$ cat config.mk
export PLATFORM = asap7
export DESIGN_NAME = hazard_ctrl_flat
export DESIGN_NICKNAME = d
export VERILOG_FILES = /design/src/rtl/hazard_ctrl_if.sv /design/src/rtl/hazard_ctrl.sv /design/src/flat_wrapper.sv
export SDC_FILE = /design/constraint.sdc
export NUM_CORES = 1
export LEC_CHECK = 0
export BUFFER_PORTS_ARGS = -buffer_cell BUFx2_ASAP7_75t_R
export CORE_MARGIN = 1
export CORE_UTILIZATION = 59
export CORNER = BC
export CTS_CLUSTER_SIZE = 28
export DETAILED_ROUTE_END_ITERATION = 10
export PLACE_DENSITY_LB_ADDON = 0.25
export SKIP_CTS_REPAIR_TIMING = 1
export SLEW_MARGIN = 10
export SYNTH_ARGS = -nofsm -noshare
export SYNTH_HDL_FRONTEND = slang
export SYNTH_SLANG_ARGS = --single-unit
$ cat constraint.sdc
# times in ps, capacitances in fF
create_clock -name clk -period 367 [get_ports clk]
set_input_delay 18.35 -clock clk [delete_from_list [all_inputs] [get_ports clk]]
set_output_delay 18.35 -clock clk [all_outputs]
set_load 2 [all_outputs]
$ cat src/rtl/hazard_ctrl_if.sv
// Pipeline status and hazard-control signals between the integer pipeline and hazard_ctrl.
interface hazard_ctrl_if #(
  parameter int unsigned INST_W = 32,
  parameter int unsigned CNT_W  = 32
);
  logic              cnt_clr;
  logic              id_valid;
  logic [INST_W-1:0] id_inst;
  logic              ex_valid;
  logic              ex_is_ld;
  logic [4:0]        ex_rd;
  logic              ex_br_taken;
  logic              dmem_req;
  logic              dmem_ack;

  logic              pc_we;
  logic              pc_sel_br;
  logic              ifid_we;
  logic              ifid_flush;
  logic              idex_bubble;
  logic              pipe_we;
  logic [CNT_W-1:0]  cnt_stall;
  logic [CNT_W-1:0]  cnt_flush;
  logic [CNT_W-1:0]  cnt_memwait;

  modport master (
    output cnt_clr, id_valid, id_inst, ex_valid, ex_is_ld, ex_rd,
           ex_br_taken, dmem_req, dmem_ack,
    input  pc_we, pc_sel_br, ifid_we, ifid_flush, idex_bubble, pipe_we,
           cnt_stall, cnt_flush, cnt_memwait
  );

  modport slave (
    input  cnt_clr, id_valid, id_inst, ex_valid, ex_is_ld, ex_rd,
           ex_br_taken, dmem_req, dmem_ack,
    output pc_we, pc_sel_br, ifid_we, ifid_flush, idex_bubble, pipe_we,
           cnt_stall, cnt_flush, cnt_memwait
  );
endinterface

$ cat src/rtl/hazard_ctrl.sv
// Load-use stall, branch flush and data-memory freeze control for the 5-stage RV64 pipeline,
// with saturating event counters.
module hazard_ctrl #(
  parameter int unsigned INST_W = 32,
  parameter int unsigned CNT_W  = 32
) (
  input logic          clk,
  input logic          rst,
  hazard_ctrl_if.slave bus
);
  localparam logic [6:0] LD      = 7'b0000011;
  localparam logic [6:0] SD      = 7'b0100011;
  localparam logic [6:0] BRANCH  = 7'b1100011;
  localparam logic [6:0] ALU_IMM = 7'b0010011;
  localparam logic [6:0] ALU     = 7'b0110011;

  typedef enum logic [1:0] {INIT = 2'd0, RUN = 2'd1, MEM_WAIT = 2'd2} state_t;

  state_t           state;
  state_t           state_nxt;
  logic [6:0]       opcode;
  logic [4:0]       rs1;
  logic [4:0]       rs2;
  logic             use_rs1;
  logic             use_rs2;
  logic             load_use;
  logic             br_take;
  logic             freeze;
  logic             pc_we;
  logic             pc_sel_br;
  logic             ifid_we;
  logic             ifid_flush;
  logic             idex_bubble;
  logic             pipe_we;
  logic             stall_evt;
  logic             flush_evt;
  logic             wait_evt;
  logic [CNT_W-1:0] cnt_stall;
  logic [CNT_W-1:0] cnt_flush;
  logic [CNT_W-1:0] cnt_memwait;
  logic             unused_inst_bits;

  assign opcode           = bus.id_inst[6:0];
  assign rs1              = bus.id_inst[19:15];
  assign rs2              = bus.id_inst[24:20];
  assign unused_inst_bits = ^{bus.id_inst[INST_W-1:25], bus.id_inst[14:7]};

  // Which register fields are real sources; rs2 of loads/immediates is immediate bits.
  always_comb begin : src_decode
    use_rs1 = 1'b0;
    use_rs2 = 1'b0;
    case (opcode)
      LD, ALU_IMM:     use_rs1 = 1'b1;
      SD, BRANCH, ALU: begin
        use_rs1 = 1'b1;
        use_rs2 = 1'b1;
      end
      default: ;
    endcase
  end

  assign load_use = bus.id_valid & bus.ex_valid & bus.ex_is_ld & (bus.ex_rd != 5'd0) &
                    ((use_rs1 & (rs1 == bus.ex_rd)) | (use_rs2 & (rs2 == bus.ex_rd)));
  assign br_take  = bus.ex_valid & bus.ex_br_taken;

  always_ff @(posedge clk) begin : state_reg
    if (rst) state <= INIT;
    else     state <= state_nxt;
  end

  always_comb begin : fsm_comb
    state_nxt   = RUN;
    freeze      = 1'b0;
    pc_we       = 1'b0;
    pc_sel_br   = 1'b0;
    ifid_we     = 1'b0;
    ifid_flush  = 1'b0;
    idex_bubble = 1'b0;
    pipe_we     = 1'b0;
    stall_evt   = 1'b0;
    flush_evt   = 1'b0;
    wait_evt    = 1'b0;
    if (rst || state == INIT) begin
      state_nxt   = rst ? INIT : RUN;
      ifid_flush  = 1'b1;
      idex_bubble = 1'b1;
    end else begin
      freeze = (state == MEM_WAIT) ? ~bus.dmem_ack : (bus.dmem_req & ~bus.dmem_ack);
      if (freeze) begin
        state_nxt = MEM_WAIT;
        wait_evt  = 1'b1;
      end else if (br_take) begin
        pc_sel_br   = 1'b1;
        pc_we       = 1'b1;
        ifid_we     = 1'b1;
        ifid_flush  = 1'b1;
        idex_bubble = 1'b1;
        pipe_we     = 1'b1;
        flush_evt   = 1'b1;
      end else if (load_use) begin
        idex_bubble = 1'b1;
        pipe_we     = 1'b1;
        stall_evt   = 1'b1;
      end else begin
        pc_we   = 1'b1;
        ifid_we = 1'b1;
        pipe_we = 1'b1;
      end
    end
  end

  // Saturating counters; clear and reset win over any event in the same cycle.
  always_ff @(posedge clk) begin : counters
    if (rst || bus.cnt_clr) begin
      cnt_stall   <= '0;
      cnt_flush   <= '0;
      cnt_memwait <= '0;
    end else begin
      if (stall_evt && (cnt_stall != '1))   cnt_stall   <= cnt_stall + CNT_W'(1);
      if (flush_evt && (cnt_flush != '1))   cnt_flush   <= cnt_flush + CNT_W'(1);
      if (wait_evt  && (cnt_memwait != '1)) cnt_memwait <= cnt_memwait + CNT_W'(1);
    end
  end

  assign bus.pc_we       = pc_we;
  assign bus.pc_sel_br   = pc_sel_br;
  assign bus.ifid_we     = ifid_we;
  assign bus.ifid_flush  = ifid_flush;
  assign bus.idex_bubble = idex_bubble;
  assign bus.pipe_we     = pipe_we;
  assign bus.cnt_stall   = cnt_stall;
  assign bus.cnt_flush   = cnt_flush;
  assign bus.cnt_memwait = cnt_memwait;
endmodule

$ cat src/flat_wrapper.sv
// flat-port wrapper written by rule: the top's interface ports become plain ports
module hazard_ctrl_flat 
#(
  parameter int unsigned INST_W = 32,
  parameter int unsigned CNT_W  = 32
)
  (clk, rst, bus_cnt_clr, bus_id_valid, bus_id_inst, bus_ex_valid, bus_ex_is_ld, bus_ex_rd, bus_ex_br_taken, bus_dmem_req, bus_dmem_ack, bus_pc_we, bus_pc_sel_br, bus_ifid_we, bus_ifid_flush, bus_idex_bubble, bus_pipe_we, bus_cnt_stall, bus_cnt_flush, bus_cnt_memwait);
  hazard_ctrl_if #(.INST_W(INST_W), .CNT_W(CNT_W)) bus_i ();
  input logic clk;
  input logic rst;
  input wire logic [$bits(bus_i.cnt_clr)-1:0] bus_cnt_clr;
  input wire logic [$bits(bus_i.id_valid)-1:0] bus_id_valid;
  input wire logic [$bits(bus_i.id_inst)-1:0] bus_id_inst;
  input wire logic [$bits(bus_i.ex_valid)-1:0] bus_ex_valid;
  input wire logic [$bits(bus_i.ex_is_ld)-1:0] bus_ex_is_ld;
  input wire logic [$bits(bus_i.ex_rd)-1:0] bus_ex_rd;
  input wire logic [$bits(bus_i.ex_br_taken)-1:0] bus_ex_br_taken;
  input wire logic [$bits(bus_i.dmem_req)-1:0] bus_dmem_req;
  input wire logic [$bits(bus_i.dmem_ack)-1:0] bus_dmem_ack;
  output wire logic [$bits(bus_i.pc_we)-1:0] bus_pc_we;
  output wire logic [$bits(bus_i.pc_sel_br)-1:0] bus_pc_sel_br;
  output wire logic [$bits(bus_i.ifid_we)-1:0] bus_ifid_we;
  output wire logic [$bits(bus_i.ifid_flush)-1:0] bus_ifid_flush;
  output wire logic [$bits(bus_i.idex_bubble)-1:0] bus_idex_bubble;
  output wire logic [$bits(bus_i.pipe_we)-1:0] bus_pipe_we;
  output wire logic [$bits(bus_i.cnt_stall)-1:0] bus_cnt_stall;
  output wire logic [$bits(bus_i.cnt_flush)-1:0] bus_cnt_flush;
  output wire logic [$bits(bus_i.cnt_memwait)-1:0] bus_cnt_memwait;
  assign bus_i.cnt_clr = bus_cnt_clr;
  assign bus_i.id_valid = bus_id_valid;
  assign bus_i.id_inst = bus_id_inst;
  assign bus_i.ex_valid = bus_ex_valid;
  assign bus_i.ex_is_ld = bus_ex_is_ld;
  assign bus_i.ex_rd = bus_ex_rd;
  assign bus_i.ex_br_taken = bus_ex_br_taken;
  assign bus_i.dmem_req = bus_dmem_req;
  assign bus_i.dmem_ack = bus_dmem_ack;
  assign bus_pc_we = bus_i.pc_we;
  assign bus_pc_sel_br = bus_i.pc_sel_br;
  assign bus_ifid_we = bus_i.ifid_we;
  assign bus_ifid_flush = bus_i.ifid_flush;
  assign bus_idex_bubble = bus_i.idex_bubble;
  assign bus_pipe_we = bus_i.pipe_we;
  assign bus_cnt_stall = bus_i.cnt_stall;
  assign bus_cnt_flush = bus_i.cnt_flush;
  assign bus_cnt_memwait = bus_i.cnt_memwait;
  hazard_ctrl #(.INST_W(INST_W), .CNT_W(CNT_W)) u_core (.clk(clk), .rst(rst), .bus(bus_i));
endmodule
==> results of run 1 <==
cells by family (layout without fill, tap and decap cells):
kind of cell | after synthesis | after routing | share of synthesized area (%)
buf+inv | 143 | 271 | 9.019
xor+xnor | 16 | 16 | 3.233
flops | 98 | 98 | 36.00
compound gates | 148 | 148 | 21.79
simple gates | 245 | 245 | 29.96
synthesized netlist by cell type, types with 21 or more instances:
| cell type | count |
|---|---|
| NOR2x1 | 25 |
| OR4x1 | 40 |
| INVx1 | 118 |
| OAI21x1 | 29 |
| OA211x2 | 37 |
| AND3x1 | 32 |
| AO21x1 | 34 |
| DFFHQNx1 | 98 |
| OR3x1 | 43 |
| OR2x2 | 22 |
| OR5x1 | 21 |
| BUFx2 | 21 |
layout by cell type, fill, tap and decap left out, drive strengths merged:
cell,count
OR3,46
OAI21,29
DFFHQN,98
NAND2,18
XNOR2,6
AO31,2
XOR2,10
INV,118
AOI221,2
AND4,6
OR5,21
NOR2,26
OR2,22
OA211,37
AO21,34
BUF,153
NAND3,2
AOI21,14
AND2,18
AOI211,9
AO211,2
NOR3,7
OR4,41
OAI22,2
OA21,16
AND5,4
AND3,34
AO221,1
worst max-delay path by stage:
| stage | cells after the start | start | slack [ps] | to |
|---|---|---|---|---|
| 2_1_floorplan | 7 | u_core.bus.cnt_memwait[20]$_SDFFE_PP0P_ | 122 | u_core.bus.cnt_memwait[11]$_SDFFE_PP0P_ |
| 3_3_place_gp | 6 | u_core.bus.cnt_stall[2]$_SDFFE_PP0P_ | 91 | u_core.bus.cnt_stall[21]$_SDFFE_PP0P_ |
| 3_5_place_dp | 6 | u_core.bus.cnt_stall[2]$_SDFFE_PP0P_ | 88 | u_core.bus.cnt_stall[21]$_SDFFE_PP0P_ |
| 4_1_cts | 6 | u_core.bus.cnt_stall[2]$_SDFFE_PP0P_ | 92 | u_core.bus.cnt_stall[21]$_SDFFE_PP0P_ |
| 5_1_grt | 6 | u_core.bus.cnt_stall[2]$_SDFFE_PP0P_ | 82 | u_core.bus.cnt_stall[21]$_SDFFE_PP0P_ |
| 6_report | 6 | u_core.bus.cnt_stall[2]$_SDFFE_PP0P_ | 87 | u_core.bus.cnt_stall[21]$_SDFFE_PP0P_ |
per-layer routing:
metal / wire length, um / vias to the layer above / global-route usage, %
M1: - / 2520 / -
M2: 609 / 3354 / 23.24
M3: 794 / 395 / 22.49
M4: 194 / 70 / 5.779
M5: 49 / 0 / 2.526
M6: 0 / 0 / 0
M7: 0 / - / 0
final cells by class:
type | instances | area [um^2]
sequential | 98 | 28.58
timing repair buffer | 138 | 10.12
tap | 84 | 2.449
fill | 694 | 39.18
inverter | 118 | 5.161
multi-input combinational | 409 | 43.64
clock buffer | 15 | 1.925
power breakdown:
part / internal (mW) / total [mW] / switching (mW) / leakage (nW)
Combinational: 0.0204 / 0.0417 / 0.0212 / 38.9
Clock: 0.130 / 0.263 / 0.133 / 1.59
Sequential: 0.400 / 0.401 / 0.000714 / 16.2
per-stage QoR:
step | hold slack, ps | std cells | setup slack [ps] | instance area (um^2) | utilization [%]
floorplan | 33.95 | 650 | 122.2 | 79.37 | -
global placement | 35.12 | 845 | 90.59 | 89.80 | 68.52
detailed placement | 35.65 | 845 | 88.30 | 89.80 | 68.52
CTS | -20.12 | 860 | 91.69 | 91.72 | 69.99
global route | 2.878 | 862 | 81.67 | 91.87 | 70.10
finish | 4.467 | 862 | 87.41 | 91.87 | 70.10
worst max-delay path: cells and delay by family (launching register included):
family | cells | cell delay (ps)
simple gates | 4 | 183
compound gates | 2 | 33
flops | 1 | 52
==> results.md, run 1 <==
- Status: complete, no violations
- Critical Path Max Stage Delay: about 55 ps
- Worst setup EP type: register
- Reg2reg end: u_core.bus.cnt_stall[21]$_SDFFE_PP0P_
- Part of the cycle the worst path needs: about three quarters
- TritonCTS clock tree: built
- Detailed-router iteration count before antenna repair: 4
- Cell count after synthesis: 650
- Die Ht: between 10 and 15 um
- Row count: 42
- Leakage power: about 57 nW
- Max_cap viols: 0
- Power Density: ~7700 nW/um^2
- Worst rel slew slack: between 50% and 60%
- Num Clock Sinks: between 90 and 100
- Largest registers: u_core.bus.cnt_flush x32, u_core.bus.cnt_memwait x32, u_core.bus.cnt_stall x32
- Worst r2r path cells: 6
- Final GP Congestion: approximately 0.55
- Final WL: roughly 1600 um
- Clock transition at the registers of the reported paths: between 20 and 25 ps
- I/O pin count: between 100 and 150
- Crit-path cells: OR5x1 > OR4x1 > NOR3x1 > OR5x1 > OA211x2 > AO21x1
- Core Region: 131.0 um^2
- Critical path's most frequent cell: OR5x1
- CP Class: reg2reg
- Sum of negative setup slack: 0 ps
- VDD IR-drop max: around 3.8 mV
- Initial drt markers: 112
- Die width: between 10 and 15 um
- Ys flop type: DFFHQNx1
- All-Layer GR Usage: between 10% and 20%
- Crit-path slowest cell: NOR3x1
- Ant diodes: 0
- Proportion of layout cells with a drive suffix above 1: between 30% and 40%
- Synthesized area: about 80 um^2
- Nets: slightly above 800
- Later-pin clock latency in the skew report: roughly 50 ps
- CTS Buf Count: 9
- Per-cell routed wire length: 1.912 um
- Final Hold Fails: 0
- Syn_area_per_cell: 0.1221 um^2
- CP arrival: approximately 320 ps
- Hold crit path type: in2reg
- Number of H-tree levels: 3
- Drc violations: 0
- Slew Viols, Final: 0
- Starting density of the core: between 60% and 70%
- DP HPWL: ~1200 um
- Area growth from synthesis to layout: 15.74%
- Die footprint: roughly 180 um^2
- Vias per inst: 7.354
- Top-area cell type share of the netlist area: 36.00%
- Crit Path Max Fanout: 23
- CP required: 409 ps
- Cell variety after synth: 35
- Worst Clk Skew: slightly below 4 ps
- Min Tclk post-route: approximately 280 ps
- Hold-critical path depth: 4
- Yosys reg bits: 98
- Pin count of the biggest net entering global routing: 38
- Max Clk Rate: 3577 MHz
- Vias in the first global route: 6,062
- Tot Pwr: roughly 0.71 mW
- Startpoint Class: register
- Root Driver: BUFx4
- Port Buf Inserts: roughly 130
- Hold_sp: rst
- Worst-Margin Slew: 130.4 ps
- RSZ-0062 raised after global routing: false
- Global route overflow: 0
- R2R Path Start: u_core.bus.cnt_stall[2]$_SDFFE_PP0P_
- First-pass GRT wire length: between 2000 and 3000 um
- Seq/Total Area, Yosys: between 30% and 40%
- Setup slack, reg-to-reg: about 87 ps
- Syn nets: ~700
- Synth warn: 1
- Final setup fails: 0
- Largest cells by area after synthesis: DFFHQNx1 36%, INVx1 6.5%, OA211x2 5.4%
- Via count: 6,339
- Destination of the worst hold path: u_core.state[0]$_SDFF_PP0_
- Area leader, netlist: DFFHQNx1
- Async set or reset register ratio after synthesis: 0%
- Detail Route Antenna Nets: 0
- CTS Buffer Depth: 2
Power figures use the tool's default switching activity.
==> inputs of run 2 (changes only) <==
CORE_UTILIZATION = 50   (was 59)
clock period = 230 ps   (was 367 ps; I/O delays follow)
==> results.md, run 2 (synthesized netlist as in run 1, its figures left out) <==
- Status: complete, no violations (unchanged)
- Worst-Margin Slew: 121.1 ps (was 130.4 ps)
- Leakage power: 72.20 nW (was 56.62 nW)
- Pin count of the biggest net entering global routing: 79 (was 38)
- Per-cell routed wire length: 1.819 um (was 1.912 um)
- CP required: 267 ps (was 409 ps)
- Max Clk Rate: 4435 MHz (was 3577 MHz)
- CP Class: reg2reg (unchanged)
- Global route overflow: 0 (unchanged)
- Sum of negative setup slack: 0 ps (unchanged)
- Critical path's most frequent cell: OR3x1 (was OR5x1)
- Final WL: 1757 um (was 1648 um)
- Destination of the worst hold path: u_core.state[1]$_SDFF_PP0_ (was u_core.state[0]$_SDFF_PP0_)
- Detail Route Antenna Nets: 0 (unchanged)
- Slew Viols, Final: 0 (unchanged)
- Via count: 6,733 (was 6,339)
- Die width: 14.60 um (was 13.60 um)
- Startpoint Class: register (unchanged)
- Initial drt markers: 142 (was 112)
- Num Clock Sinks: 98 (unchanged)
- CTS Buf Count: 9 (unchanged)
- Worst Clk Skew: 4.454 ps (was 3.878 ps)
- Area taken by multi-input logic gates: 43.78 um^2 (was 43.64 um^2)
- TritonCTS clock tree: built (unchanged)
- Final setup fails: 0 (unchanged)
- Critical path's top delay family: simple AND/OR/NAND/NOR gates (unchanged)
- Detailed-router iteration count before antenna repair: 4 (unchanged)
- Min Tclk post-route: 225.5 ps (was 279.6 ps)
- Reg2reg end: u_core.bus.cnt_memwait[28]$_SDFFE_PP0P_ (was u_core.bus.cnt_stall[21]$_SDFFE_PP0P_)
- Tot Pwr: 1.102 mW (was 0.7055 mW)
- First-pass GRT wire length: 2823 um (was 2672 um)
- All-Layer GR Usage: 9.966% (was 11.08%)
- Pre-CTS WS: -5.095 ps (was 88.30 ps)
- Drc violations: 0 (unchanged)
- VDD IR-drop max: 4.196 mV (was 3.844 mV)
- Final Hold Fails: 0 (unchanged)
- Later-pin clock latency in the skew report: 50 ps (about the same)
- Non-filler cells, final: 966 (was 862)
- Crit Path Max Fanout: 6 (was 23)
- I/O pin count: 148 (unchanged)
- Nets: 915 (was 820)
- Part of the cycle the worst path needs: 98.03% (was 76.18%)
- Number of H-tree levels: 3 (unchanged)
- Final core utilization: 64.86% (was 70.10%)
- Area growth from synthesis to layout: 27.15% (was 15.74%)
- R2R Path Start: u_core.bus.cnt_memwait[1]$_SDFFE_PP0P_ (was u_core.bus.cnt_stall[2]$_SDFFE_PP0P_)
- Hold_sp: bus_dmem_ack (was rst)
- Power Density: 10,920 nW/um^2 (was 7680 nW/um^2)
- FILL cells: 841 (was 694)
- Hold crit path type: in2reg (unchanged)
- Worst path bufs/invs: 0 (unchanged)
- Hold-critical path depth: 4 (unchanged)
- Worst r2r path cells: 6 (unchanged)
- Commonest non-fill, non-tap cell in the layout: BUFx2 (unchanged)
- Most frequent cells in the layout: 137 x BUFx2, 117 x INVx1, 97 x DFFHQNx1, 91 x BUFx3, 41 x OR3x1 (was 135 x BUFx2, 118 x INVx1, 98 x DFFHQNx1, 43 x OR3x1, 40 x OR4x1)
- RSZ-0062 raised after global routing: true (was false)
- Setup slack, reg-to-reg: 5 ps (was 87 ps)
- Die footprint: 213.1 um^2 (was 184.9 um^2)
- Worst rel slew slack: 62.16% (was 59.25%)
- Final Cell Area: 100.9 um^2 (was 91.87 um^2)
- Row count: 46 (was 42)
- CP arrival: 262 ps (was 322 ps)
- Crit-path slowest cell: OR4x2 (was NOR3x1)
- Largest registers: u_core.bus.cnt_flush x32, u_core.bus.cnt_memwait x32, u_core.bus.cnt_stall x32 (unchanged)
- Clock transition at the registers of the reported paths: 19 ps (was 22 ps)
- Ant diodes: 0 (unchanged)
- Hold slack final: 3.335 ps (was 4.467 ps)
- Final worst-path setup slack: 4.526 ps (was 87.41 ps)
- Root Driver: BUFx4 (unchanged)
- Final GP Congestion: 0.5714 (was 0.5484)
- DP HPWL: 1364 um (was 1245 um)
- Vias in the first global route: 6,399 (was 6,062)
- Vias per inst: 6.970 (was 7.354)
- Worst setup EP type: register (unchanged)
- FF/Latch Area: 28.59 um^2 (was 28.58 um^2)
- CTS Buffer Depth: 2 (unchanged)
- Post-Place Cells: 942 (was 845)
- Starting density of the core: 51.01% (was 60.57%)
- Critical Path Max Stage Delay: 44 ps (was 55 ps)
- Die Ht: 14.60 um (was 13.60 um)
- Max_cap viols: 0 (unchanged)
- Core Region: 155.6 um^2 (was 131.0 um^2)
- Crit-path cells: OR3x2 > OR4x2 > OR3x1 > OR4x1 > OR3x1 > AOI211x1 (was OR5x1 > OR4x1 > NOR3x1 > OR5x1 > OA211x2 > AO21x1)
- Port Buf Inserts: 132 (unchanged)
- Placed inst area: 98.40 um^2 (was 89.80 um^2)
- Proportion of layout cells with a drive suffix above 1: 42.91% (was 35.22%)
run 2: layout make-up:
cell class              instances  share of cell area, %
repair buffers                233                  18.72
clock inverters                 1                0.07223
well taps                      92                  2.658
clock buffers                  15                  1.705
flip-flops and latches         98                  28.33
inverters                     118                  5.129
multi-input cells             409                  43.38
run 2: worst max path at each step:
stage                                                 startpoint                                      end  slack, ps  cells after the start
after floorplan             u_core.bus.cnt_stall[0]$_SDFFE_PP0P_    u_core.bus.cnt_stall[29]$_SDFFE_PP0P_        -11                      7
final                     u_core.bus.cnt_memwait[1]$_SDFFE_PP0P_  u_core.bus.cnt_memwait[28]$_SDFFE_PP0P_          5                      6
after global routing        u_core.bus.cnt_flush[0]$_SDFFE_PP0P_     u_core.bus.cnt_flush[1]$_SDFFE_PP0P_       -0.6                      7
after CTS                   u_core.bus.cnt_flush[4]$_SDFFE_PP0P_     u_core.bus.cnt_flush[1]$_SDFFE_PP0P_       -0.9                      7
after detailed placement    u_core.bus.cnt_flush[4]$_SDFFE_PP0P_     u_core.bus.cnt_flush[4]$_SDFFE_PP0P_         -5                      7
after global placement      u_core.bus.cnt_flush[4]$_SDFFE_PP0P_     u_core.bus.cnt_flush[6]$_SDFFE_PP0P_         -3                      7
run 2: routing by layer:
metal | wire length [um] | vias to the layer above | track usage (%)
M1 | - | 2711 | -
M2 | 662 | 3508 | 22.04
M3 | 834 | 449 | 19.93
M4 | 218 | 65 | 4.132
M5 | 42 | 0 | 2.338
M6 | 0 | 0 | 0
M7 | 0 | - | 0
run 2: report_power, final:
| part | leakage [nW] | internal (mW) | total, mW | switching [mW] |
|---|---|---|---|---|
| Sequential | 16.2 | 0.638 | 0.639 | 0.00102 |
| Combinational | 54.6 | 0.0344 | 0.0690 | 0.0346 |
| Clock | 1.41 | 0.181 | 0.394 | 0.212 |
run 2: worst reg2reg max path: stages (launching register included):
cell and delay, ps:
DFFHQNx1 41, OR3x2 32, OR4x2 44, OR3x1 32, OR4x1 32, OR3x1 23, AOI211x1 11
==> inputs of run 3 (changes only) <==
CELL_PAD_IN_SITES_DETAIL_PLACEMENT = 1   (was default)
CELL_PAD_IN_SITES_GLOBAL_PLACEMENT = 1   (was default)
CORE_UTILIZATION = 38   (was 50)
==> results.md, run 3 (synthesized netlist as in run 1, its figures left out) <==
- DP HPWL: 1610 um (was 1364 um)
- Initial drt markers: 87 (was 142)
- Critical path's most frequent cell: OR4x1 (was OR3x1)
- CP required: 272 ps (was 267 ps)
- CP arrival: 269 ps (was 262 ps)
- Nets: 922 (was 915)
- Root Driver: BUFx4 (unchanged)
- Max Clk Rate: 4416 MHz (was 4435 MHz)
- Core Region: 206.3 um^2 (was 155.6 um^2)
- Part of the cycle the worst path needs: 98.46% (was 98.03%)
- Per-cell routed wire length: 2.073 um (was 1.819 um)
- I/O pin count: 148 (unchanged)
- Hold slack final: 5.386 ps (was 3.335 ps)
- Stages on the worst setup path: 7 (was 6)
- Pin count of the biggest net entering global routing: 45 (was 79)
- Critical path's top delay family: simple AND/OR/NAND/NOR gates (unchanged)
- Area taken by multi-input logic gates: 43.93 um^2 (was 43.78 um^2)
- Worst rel slew slack: 68.20% (was 62.16%)
- CP Class: reg2reg (unchanged)
- Final setup fails: 0 (unchanged)
- Hold crit path type: in2reg (unchanged)
- All-Layer GR Usage: 9.162% (was 9.966%)
- Final WL: 2046 um (was 1757 um)
- Die footprint: 270.7 um^2 (was 213.1 um^2)
- Ant diodes: 0 (unchanged)
- Most frequent cells in the layout: 135 x BUFx2, 117 x INVx1, 98 x BUFx3, 96 x DFFHQNx1 (was 137 x BUFx2, 117 x INVx1, 97 x DFFHQNx1, 91 x BUFx3, 41 x OR3x1)
- Final GP Congestion: 0.5691 (was 0.5714)
- Detailed-router iteration count before antenna repair: 4 (unchanged)
- Worst r2r path cells: 7 (was 6)
- FF/Latch Area: 28.61 um^2 (was 28.59 um^2)
- Status: complete, no violations (unchanged)
- Startpoint Class: register (unchanged)
- Global route overflow: 0 (unchanged)
- First-pass GRT wire length: 3238 um (was 2823 um)
- Vias in the first global route: 6,909 (was 6,399)
- Area growth from synthesis to layout: 29.43% (was 27.15%)
- Leakage power: 73.36 nW (was 72.20 nW)
- Clock transition at the registers of the reported paths: 23 ps (was 19 ps)
- Vias per inst: 6.863 (was 6.970)
- Worst path bufs/invs: 1 (was 0)
- Starting density of the core: 38.47% (was 51.01%)
- Worst Clk Skew: 4.244 ps (was 4.454 ps)
- Port Buf Inserts: 132 (unchanged)
- Worst setup EP type: register (unchanged)
- CTS Buf Count: 9 (unchanged)
- Hold-critical path depth: 5 (was 4)
- Critical Path Max Stage Delay: 44 ps (about the same)
- FILL cells: 1,477 (was 841)
- Via count: 6,774 (was 6,733)
- RSZ-0062 raised after global routing: false (was true)
- Later-pin clock latency in the skew report: 51 ps (was 50 ps)
- Drc violations: 0 (unchanged)
- Final Hold Fails: 0 (unchanged)
- Die width: 16.45 um (was 14.60 um)
- TritonCTS clock tree: built (unchanged)
- Power Density: 11,810 nW/um^2 (was 10,920 nW/um^2)
- Number of H-tree levels: 3 (unchanged)
- Post-Place Cells: 962 (was 942)
- Worst-Margin Slew: 101.8 ps (was 121.1 ps)
- Detail Route Antenna Nets: 0 (unchanged)
- Crit Path Max Fanout: 7 (was 6)
- Row count: 53 (was 46)
- Commonest non-fill, non-tap cell in the layout: BUFx2 (unchanged)
- Slew Viols, Final: 0 (unchanged)
- Tot Pwr: 1.214 mW (was 1.102 mW)
- CTS Buffer Depth: 2 (unchanged)
- Non-filler cells, final: 987 (was 966)
- Crit-path cells: OR4x1 > OR3x1 > OR3x2 > BUFx3 > OR4x1 > OAI21x1 > AND3x1 (was OR3x2 > OR4x2 > OR3x1 > OR4x1 > OR3x1 > AOI211x1)
- Crit-path slowest cell: DFFHQNx1 (was OR4x2)
- VDD IR-drop max: 3.097 mV (was 4.196 mV)
- Die Ht: 16.45 um (was 14.60 um)
- Proportion of layout cells with a drive suffix above 1: 43.70% (was 42.91%)
- Min Tclk post-route: 226.5 ps (was 225.5 ps)
- Largest registers: u_core.bus.cnt_flush x32, u_core.bus.cnt_memwait x32, u_core.bus.cnt_stall x32 (unchanged)
- Num Clock Sinks: 98 (unchanged)
- Max_cap viols: 0 (unchanged)
[run 3: worst register-to-register path: stages (launching register included)]
cell      delay, ps
DFFHQNx1         44
OR4x1            36
OR3x1            32
OR3x2            34
BUFx3            18
OR4x1            27
OAI21x1           9
AND3x1           18
[run 3: layout make-up]
cell class / count / share of cell area, %
Timing Repair Buffer: 239 / 18.78
Clock buffer: 12 / 1.973
Sequential cell: 98 / 27.85
Multi-Input combinational cell: 410 / 42.76
Tap cell: 106 / 3.009
Inverter: 118 / 5.038
Clock inverter: 4 / 0.5961
[run 3: power by group]
| part | internal, mW | switching [mW] |
|---|---|---|
| sequential | 0.638 | 0.000882 |
| clock | 0.253 | 0.250 |
| combinational | 0.0355 | 0.0359 |
[run 3: final timing paths]
| path | start | slack, ps | endpoint |
|---|---|---|---|
| worst max-delay path | u_core.bus.cnt_flush[10]$_SDFFE_PP0P_ | 4 | u_core.bus.cnt_flush[26]$_SDFFE_PP0P_ |
| worst min-delay path | bus_dmem_ack | 5 | u_core.state[1]$_SDFF_PP0_ |
| worst max register to register | u_core.bus.cnt_flush[10]$_SDFFE_PP0P_ | 4 | u_core.bus.cnt_flush[26]$_SDFFE_PP0P_ |
| worst min register to register | u_core.bus.cnt_memwait[17]$_SDFFE_PP0P_ | 39 | u_core.bus.cnt_memwait[17]$_SDFFE_PP0P_ |
[run 3: stage by stage]
step	area [um^2]	utilization, %	setup slack [ps]	TNS [ps]
global route	102.7	49.79	0.3549	0
CTS	101.8	49.34	3.285	0
detailed placement	99.16	48.06	-2.343	-4.682
finish	102.7	49.79	3.543	0
global placement	99.16	48.06	0.09150	0
floorplan	79.56	-	-10.83	-68.47
[run 3: routing by layer]
metal	up-vias	GRT usage [%]	wire (um)	part of all wire [%]
M5	0	2.273	57	2.8
M7	-	0	0	0
M3	311	19.35	1008	49
M2	3661	19.64	805	39
M1	2728	-	-	-
M4	74	3.193	176	8.6
M6	0	0	0	0
